===== src/rtl/video_levels.sv =====
// Shared composite video level codes and nominal timing constants.
// Used by both the pixel generator and the sync decoder.
package video_levels;

    localparam logic [2:0] LVL_SYNC  = 3'b000;
    localparam logic [2:0] LVL_BLACK = 3'b001;
    localparam logic [2:0] LVL_GRAY0 = 3'b010;
    localparam logic [2:0] LVL_GRAY1 = 3'b011;
    localparam logic [2:0] LVL_GRAY2 = 3'b100;
    localparam logic [2:0] LVL_GRAY3 = 3'b101;
    localparam logic [2:0] LVL_GRAY4 = 3'b110;
    localparam logic [2:0] LVL_GRAY5 = 3'b111;

    localparam int LINE_CLKS_NOM      = 1728;
    localparam int LINE_TOL_NOM       = 16;
    localparam int HSYNC_MIN_NOM      = 64;
    localparam int HSYNC_MAX_NOM      = 200;
    localparam int VSYNC_MIN_NOM      = 400;
    localparam int H_ACTIVE_START_NOM = 284;
    localparam int H_ACTIVE_LEN_NOM   = 1404;
    localparam int V_ACTIVE_START_NOM = 23;
    localparam int V_ACTIVE_END_NOM   = 310;
    localparam int LOCK_LINES_NOM     = 4;

    typedef enum logic [1:0] {
        ST_SEARCH  = 2'd0,
        ST_LOCKING = 2'd1,
        ST_LOCKED  = 2'd2
    } lock_state_e;

    // Half-open window test [lo, hi)
    function automatic logic in_span(
        input logic [10:0] v,
        input logic [10:0] lo,
        input logic [10:0] hi
    );
        return (v >= lo) && (v < hi);
    endfunction

endpackage


===== src/rtl/sync_pulse_classifier.sv =====
// Measures sync-level runs and classifies each finished run
// as a line sync or a broad (vertical) pulse.
module sync_pulse_classifier
    import video_levels::*;
#(
    parameter int HSYNC_MIN = HSYNC_MIN_NOM,
    parameter int HSYNC_MAX = HSYNC_MAX_NOM,
    parameter int VSYNC_MIN = VSYNC_MIN_NOM
) (
    input  logic       clk_i,
    input  logic       rst_i,
    input  logic [2:0] level_i,
    output logic       line_sync_o,
    output logic       broad_sync_o
);

    localparam logic [9:0] RUN_MAX = 10'h3ff;
    localparam logic [9:0] H_MIN   = 10'(HSYNC_MIN);
    localparam logic [9:0] H_MAX   = 10'(HSYNC_MAX);
    localparam logic [9:0] V_MIN   = 10'(VSYNC_MIN);

    logic [9:0] run_q;
    logic [9:0] run_d;
    logic       is_sync;

    assign is_sync = (level_i == LVL_SYNC);

    // Saturating length of the current sync run
    always_comb begin
        run_d = run_q;
        if (!is_sync) begin
            run_d = '0;
        end else if (run_q != RUN_MAX) begin
            run_d = run_q + 10'd1;
        end
    end

    // Run counter register
    always_ff @(posedge clk_i) begin
        if (rst_i) begin
            run_q <= '0;
        end else begin
            run_q <= run_d;
        end
    end

    // Classify the finished run on the first non-sync sample
    always_comb begin
        line_sync_o  = 1'b0;
        broad_sync_o = 1'b0;
        if (!is_sync) begin
            if ((run_q >= H_MIN) && (run_q <= H_MAX)) begin
                line_sync_o = 1'b1;
            end else if (run_q >= V_MIN) begin
                broad_sync_o = 1'b1;
            end
        end
    end

endmodule


===== src/rtl/composite_sync_decoder.sv =====
// Composite sync decoder: line lock, field/line counting and
// regeneration of the active-picture window and level stream.
module composite_sync_decoder
    import video_levels::*;
#(
    parameter int LINE_CLKS      = LINE_CLKS_NOM,
    parameter int LINE_TOL       = LINE_TOL_NOM,
    parameter int HSYNC_MIN      = HSYNC_MIN_NOM,
    parameter int HSYNC_MAX      = HSYNC_MAX_NOM,
    parameter int VSYNC_MIN      = VSYNC_MIN_NOM,
    parameter int H_ACTIVE_START = H_ACTIVE_START_NOM,
    parameter int H_ACTIVE_LEN   = H_ACTIVE_LEN_NOM,
    parameter int V_ACTIVE_START = V_ACTIVE_START_NOM,
    parameter int V_ACTIVE_END   = V_ACTIVE_END_NOM,
    parameter int LOCK_LINES     = LOCK_LINES_NOM
) (
    input  logic       sys_clk,
    input  logic       sys_rst,
    input  logic [2:0] level_in,
    output logic       hsync_det,
    output logic       vsync_det,
    output logic       locked,
    output logic       row_enable,
    output logic [8:0] vert_c,
    output logic [2:0] pixel_level
);

    localparam int GW = $clog2(LOCK_LINES + 1);

    localparam logic [10:0] H_SAT    = 11'h7ff;
    localparam logic [8:0]  V_SAT    = 9'h1ff;
    localparam logic [10:0] LINE_MIN = 11'(LINE_CLKS - LINE_TOL);
    localparam logic [10:0] LINE_MAX = 11'(LINE_CLKS + LINE_TOL);
    localparam logic [10:0] HA_LO    = 11'(H_ACTIVE_START);
    localparam logic [10:0] HA_HI    = 11'(H_ACTIVE_START + H_ACTIVE_LEN);
    localparam logic [10:0] VA_LO    = 11'(V_ACTIVE_START);
    localparam logic [10:0] VA_HI    = 11'(V_ACTIVE_END);
    localparam logic [GW-1:0] GOOD_LAST = GW'(LOCK_LINES - 1);

    logic line_sync;
    logic broad_sync;

    logic [10:0]   h_q, h_d;
    logic [8:0]    vert_q, vert_d;
    logic          armed_q, armed_d;
    logic          seen_q, seen_d;
    logic          hs_q, vs_q, ok_q;
    logic          line_ok;
    logic          timeout;
    lock_state_e   state_q, state_d;
    logic [GW-1:0] good_q, good_d;
    logic          row_q, row_d;
    logic [2:0]    pix_q, pix_d;

    sync_pulse_classifier #(
        .HSYNC_MIN (HSYNC_MIN),
        .HSYNC_MAX (HSYNC_MAX),
        .VSYNC_MIN (VSYNC_MIN)
    ) u_cls (
        .clk_i        (sys_clk),
        .rst_i        (sys_rst),
        .level_i      (level_in),
        .line_sync_o  (line_sync),
        .broad_sync_o (broad_sync)
    );

    assign line_ok = line_sync && (h_q >= LINE_MIN) && (h_q <= LINE_MAX);
    assign timeout = (h_q >= LINE_MAX) && !line_sync;

    // Horizontal position, line number and field-start bookkeeping
    always_comb begin
        h_d     = h_q;
        vert_d  = vert_q;
        armed_d = armed_q;
        seen_d  = seen_q;
        if (line_sync) begin
            h_d     = '0;
            seen_d  = 1'b1;
            armed_d = 1'b0;
            if (armed_q) begin
                vert_d = '0;
            end else if (vert_q != V_SAT) begin
                vert_d = vert_q + 9'd1;
            end
        end else begin
            if (h_q != H_SAT) begin
                h_d = h_q + 11'd1;
            end
            if (broad_sync) begin
                armed_d = 1'b1;
                seen_d  = 1'b0;
            end
        end
    end

    // Lock FSM next state; lines are judged one cycle after detection
    always_comb begin
        state_d = state_q;
        good_d  = good_q;
        unique case (state_q)
            ST_SEARCH: begin
                if (hs_q) begin
                    state_d = ST_LOCKING;
                    good_d  = '0;
                end
            end
            ST_LOCKING: begin
                if (hs_q) begin
                    if (!ok_q) begin
                        good_d = '0;
                    end else if (good_q == GOOD_LAST) begin
                        state_d = ST_LOCKED;
                    end else begin
                        good_d = good_q + 1'b1;
                    end
                end
            end
            ST_LOCKED: begin
                if ((hs_q && !ok_q) || timeout) begin
                    state_d = ST_SEARCH;
                end
            end
            default: state_d = ST_SEARCH;
        endcase
    end

    // Lock FSM output
    always_comb begin
        locked = (state_q == ST_LOCKED);
    end

    // Active-picture window and level echo for the next cycle
    always_comb begin
        row_d = locked
             && in_span({2'b00, vert_q}, VA_LO, VA_HI)
             && in_span(h_q, HA_LO, HA_HI);
        pix_d = row_d ? level_in : LVL_BLACK;
    end

    // State and output registers
    always_ff @(posedge sys_clk) begin
        if (sys_rst) begin
            h_q     <= '0;
            vert_q  <= '0;
            armed_q <= 1'b0;
            seen_q  <= 1'b0;
            hs_q    <= 1'b0;
            vs_q    <= 1'b0;
            ok_q    <= 1'b0;
            state_q <= ST_SEARCH;
            good_q  <= '0;
            row_q   <= 1'b0;
            pix_q   <= LVL_BLACK;
        end else begin
            h_q     <= h_d;
            vert_q  <= vert_d;
            armed_q <= armed_d;
            seen_q  <= seen_d;
            hs_q    <= line_sync;
            vs_q    <= broad_sync && seen_q;
            ok_q    <= line_ok;
            state_q <= state_d;
            good_q  <= good_d;
            row_q   <= row_d;
            pix_q   <= pix_d;
        end
    end

    assign hsync_det   = hs_q;
    assign vsync_det   = vs_q;
    assign vert_c      = vert_q;
    assign row_enable  = row_q;
    assign pixel_level = pix_q;

endmodule


===== config.mk =====
export PLATFORM = asap7
export DESIGN_NAME = composite_sync_decoder
export DESIGN_NICKNAME = d
export VERILOG_FILES = /design/src/rtl/video_levels.sv /design/src/rtl/sync_pulse_classifier.sv /design/src/rtl/composite_sync_decoder.sv
export SDC_FILE = /design/constraint.sdc
export NUM_CORES = 1
export LEC_CHECK = 0
export BUFFER_PORTS_ARGS = -buffer_cell BUFx2_ASAP7_75t_R
export CORE_MARGIN = 1.2
export CORE_UTILIZATION = 56
export CORNER = TC
export DETAILED_ROUTE_END_ITERATION = 8
export GPL_ROUTABILITY_DRIVEN = 0
export PLACE_DENSITY = 0.82
export SYNTH_ARGS = -nofsm -noshare
export SYNTH_HDL_FRONTEND = slang
export SYNTH_SLANG_ARGS = --single-unit

===== constraint.sdc =====
# times in ps, capacitances in fF
create_clock -name sys_clk -period 609 [get_ports sys_clk]
set_input_delay 152.25 -clock sys_clk [delete_from_list [all_inputs] [get_ports sys_clk]]
set_output_delay 152.25 -clock sys_clk [all_outputs]
set_load 5 [all_outputs]

* Word-level counts from Yosys, hierarchy flattened
Cells that the tools add are included.
** Word-level totals
- Memories kept :: 0
- RAM bits :: 0
- Register bits :: 44
- Bits of input ports :: 5
- Bits in read-only memories :: 0
- Output and inout bits :: 16
- Latch bits :: 0
- Word-level logic and storage cells :: 84
** Operators by class
- Multiplexer cells :: 20
- Multiply operators :: 0
- $add $sub $neg :: 4
- Div/mod/pow operators :: 0
- Reductions and logical operators :: 24
- Bitwise logic cells :: 2
- Magnitude comparators :: 10
- Shifts and indexed selects :: 0
- Eq/ne operators :: 12
** Operators by type and width (number)
- $ge A11 B11 Y1 const B :: 2
- $mux W9 :: 2
- $mux W3 :: 4
- $add A11 B1 Y11 const B :: 1
- $ge A11 B9 Y1 const B :: 1
- $le A11 B11 Y1 const B :: 1
- $lt A11 B11 Y1 const B :: 1
- $ne A11 B11 Y1 const B :: 1
- $add A10 B1 Y10 const B :: 1
- $ge A10 B7 Y1 const B :: 1
- $ge A10 B9 Y1 const B :: 1
- $le A10 B8 Y1 const B :: 1
- $logic_and A1 B1 Y1 :: 10
- $mux W2 :: 5
- $ne A10 B10 Y1 const B :: 1
- $add A9 B1 Y9 const B :: 1
- $ge A9 B5 Y1 const B :: 1
- $lt A9 B9 Y1 const B :: 1
- $ne A9 B9 Y1 const B :: 1
- $ne A2 B2 Y1 const B :: 4
- $mux W1 :: 7
- $pmux W2 S3 :: 1
- $pmux W3 S2 :: 1
- $reduce_bool A2 Y1 :: 3
- other kinds (15) :: 19

* Logic depth before layout (Yosys ltp)
- Depth in word-level cells :: 9
- Depth in mapped cells :: 7
- Depth with buffers taken out :: 5

* Modules after synthesis
A second synthesis with hierarchy kept.
** Unflattened totals
- Cell total of the unflattened synthesis :: 269
- Area total of the unflattened synthesis :: 34.438 um2
** By module, submodules not included
- composite_sync_decoder :: seq. area each 9.914 um2, area each 26.973 um2, cells each 214, times used 1
- sync_pulse_classifier :: seq. area each 2.916 um2, area each 7.465 um2, cells each 55, times used 1

* Worst setup path before layout
No wires, ideal clock.
- Path kind :: in2reg
- From :: in level_in[1]
- To :: reg h_q[4]
- Arrival :: 323.5 ps
- Library setup time :: 20.2 ps
- Stages :: 5
- Path slack :: 265.3 ps
- Required time :: 588.8 ps
- Buffers on the path :: 0
- Cells stage by stage :: OR3x1 -> AND3x1 -> NAND2x1 -> AND2x2 -> OA211x2
** On the way
- Cells in the longest elaborated chain, start to end :: 3
** RTL lines
- start: declaration :: line composite_sync_decoder.sv:19 : input logic [2:0] level_in,
- $logic_not A3 Y1 :: line sync_pulse_classifier.sv:26 : assign is_sync = (level_i == LVL_SYNC);
- $mux W1 :: line sync_pulse_classifier.sv:51 : if (!is_sync) begin
- $reduce_or A2 Y1 (no source line)
- end signal: assignment :: line composite_sync_decoder.sv:143 : h_q <= '0;
- end signal: assignment :: line composite_sync_decoder.sv:155 : h_q <= h_d;
- end: declaration :: line composite_sync_decoder.sv:43 : logic [10:0] h_q, h_d;
Every way passes these cells.
A chain may end at the register's enable or synchronous reset.

* Worst setup path after layout
- From :: reg vert_q[4] (netlist: vert_c[4])
- To :: out vert_c[4]
** RTL lines
- start: declaration :: line composite_sync_decoder.sv:44 : logic [8:0] vert_q, vert_d;
- start signal: assignment :: line composite_sync_decoder.sv:156 : vert_q <= vert_d;
- end: declaration :: line composite_sync_decoder.sv:24 : output logic [8:0] vert_c,
No word-level cell between the ends.

==> impl_metrics.csv <==
group,metric,value,unit
synthesis,synth.net_count,277,
cells_and_area,drive_gt1_frac,0.272,
clocking,cts_buffer_depth,2,
synthesis,syn_avg_cell_area,0.123,µm²
sta,fmax,2.81,GHz
worst_setup_path,slowest_stage,"DFFHQNx1",
drt,drt_iter0_markers,49,
sta,fin_skew,7.08,ps
global_routing,grt_pass1_vias,2033,
worst_setup_path,critPathTopFamily,"flip-flops",
worst_setup_path,path_cells,"INVx1 -> BUFx2",
sta,fin_ws,253,ps
sta,post-route-min-period,356,ps
clocking,cts_setup_buffers,0,
drt,num_vias,2320,
worst_setup_path,reg2regPathDepth,5,
power,peakVddDrop,1090,µV
clocking,cts_tree,"built",
floorplan,start_util,0.575,
worst_setup_path,path_buf_inv,2,
worst_setup_path,startpoint_type,"flop",
worst_setup_path,cp.required,457,ps
clocking,insertion_delay,58,ps
min_path,min_path_cells,2,
synthesis,synth_commonest_cells,"DFFHQNx1, INVx1, OR3x1",
global_routing,grt.overflow.total,0,
sta,setup-tns-final,0,ps
sta,slew_violations,0,
worst_setup_path,critical_path.max_stage_delay,86,ps
clocking,ctsResizeCount,0,
drt,drc,0,
run,cap_violations,0,
clocking,cts_root_buf,"BUFx2",
worst_setup_path,end_kind,"output port",
clocking,htree_levels,2,
cells_and_area,nFillCells,300,
floorplan,dieArea,102,µm²
clocking,clkSinkCount,44,
drt,route.m3.wl,251,µm
drt,routed_wl,532,µm
floorplan,fp.dieW,10.1,µm
sta,fin_crit_sh,0.585,
clocking,cts_made_buffers,5,
floorplan,die_y,10.1,µm
synthesis,synth_top_area_cell,"DFFHQNx1",
floorplan,rows,28,
worst_setup_path,criticalPathCategory,"reg2out",
synthesis,ys_top_cells_by_area,"DFFHQNx1, OR3x1, AND3x1, INVx1, OA21x2",
min_path,hold_path_class,"reg2reg",
power,p_per_area,4240,nW/µm²
run_status,status,"finished, final reports clean",
drt,wire_per_inst,1.57,µm
synthesis,yosysMostFrequentCell,"DFFHQNx1",
place,hpwl,389,µm
global_routing,grt_max_degree,16,
synthesis,synth-main-ff-cell,"DFFHQNx1",
cells_and_area,antenna-diode-count,0,
global_routing,grt_first_pass_wirelength,878,µm
sta,tightest_slew,82.7,ps
worst_setup_path,cp.depth,2,
synthesis,synth_warnings,1,
cells_and_area,area_growth,8.30,%
drt,routed-wl-m4,43,µm
synthesis,async_reset_ff_frac,0,
place,port_buffers,20,
synthesis,ys_seq_elements,44,
place,pre_cts_slack,229,ps
drt,top_layer,"M5",
synthesis,yosysTopAreaCellShare,0.385,
synthesis,ys_seq_area_frac,0.385,
worst_setup_path,path_max_fanout,8,
synthesis,synthCells,272,
cells_and_area,fin_nets,287,
synthesis,syn_area,33.4,µm²
sta,maxSlewHeadroom,0.742,
drt,drtAntennaViolNets,0,
worst_setup_path,cp.arrival,204,ps
floorplan,core_area,58.0,µm²
clocking,postCtsHoldBufs,0,
clocking,clk_pin_slew,44,ps
drt,viasPerCell,6.84,
floorplan,ios,21,
drt,dr.pass1.iters,4,
sta,rsz0062_at_grt,"no",
power,power_leakage,33.7,nW
sta,setup_viol,0,
sta,hold_viol,0,
synthesis,synth_cell_types,28,
drt,wl_m2,216,µm
global_routing,track_usage,0.0650,
-- through the flow --
| step | hold slack [ps] | total power [mW] | std cells | util | area (µm²) |
|---|---|---|---|---|---|
| 2_1_floorplan | 58.8 | 0.0988 | 272 | - | 33.4 |
| 3_3_place_gp | 60.1 | 0.100 | 331 | 0.606 | 35.1 |
| 3_5_place_dp | 61.6 | 0.100 | 331 | 0.606 | 35.1 |
| 4_1_cts | 57.2 | 0.154 | 339 | 0.623 | 36.1 |
| 5_1_grt | 59.0 | 0.156 | 339 | 0.623 | 36.1 |
| 6_report | 56.4 | 0.153 | 339 | 0.623 | 36.1 |
-- sequential cells by signal (all words and copies together) (netlist names), 2 cells and up --
register     count
pixel_level      3
good_q           3
vert_c           9
u_cls.run_q     10
h_q             11
state_q          2
-- report_power, final --
group          internal, mW  total [mW]  leakage (nW)  switching, mW
Clock                0.0265      0.0570          1.29         0.0304
Combinational       0.00379     0.00806          22.7        0.00425
Sequential           0.0861      0.0881          9.65        0.00207
Total                 0.116       0.153          33.7         0.0368
-- cell usage in the layout (no fill, tap or decap) --
master and instances:
AND2x2 16, AND3x1 20, AND4x1 5, AND5x1 3
AO211x2 1, AO21x1 15, AO221x1 2, AO22x1 1
AOI21x1 6, AOI221x1 1, AOI22x1 1, BUFx2 25
BUFx24 1, DFFHQNx1 44, INVx1 35, INVx3 1
INVx6 1, NAND2x1 13, NOR2x1 14, NOR3x1 2
OA211x2 9, OA21x2 14, OAI21x1 6, OR2x2 4
OR2x6 1, OR3x1 22, OR4x1 11, OR5x1 5
XNOR2x2 1, XOR2x2 3
-- routing by layer --
layer | vias to the layer above | track usage
M7 | - | 0
M6 | 0 | 0
M5 | 0 | 0.0243
M4 | 23 | 0.0226
M3 | 117 | 0.128
M2 | 1223 | 0.142
M1 | 957 | -
-- logic make-up after synthesis --
| family | Yosys count | synth area share |
|---|---|---|
| AND/OR/NAND/NOR | 116 | 0.325 |
| flip-flops | 44 | 0.385 |
| AO/OA/AOI/OAI | 56 | 0.186 |
| XOR/XNOR | 4 | 0.0192 |
| buffers and inverters | 52 | 0.0852 |
-- area by class of cell --
class,instances,area (µm²),area share
Clock buffer,6,0.802,0.0222
Clock inverter,2,0.190,0.00525
Inverter,35,1.53,0.0424
Multi-Input combinational cell,176,17.7,0.490
Sequential cell,44,12.8,0.355
Tap cell,56,1.63,0.0452
Timing Repair Buffer,20,1.46,0.0404
-- path summary, 6_finish.rpt --
| kind | start | end | slack [ps] |
|---|---|---|---|
| setup / recovery | vert_c[4] | vert_c[4] | 253 |
| hold / removal | seen_q | vsync_det | 56 |
| setup reg to reg | vert_c[3] | vert_c[3] | 305 |
| hold reg to reg | seen_q | vsync_det | 56 |
-- tightest hold or removal path, stage by stage (launching register included) --
cell      delay, ps
DFFHQNx1         59
OR3x1            17
INVx1             6
Note: power is estimated with default switching activity, not from simulation.
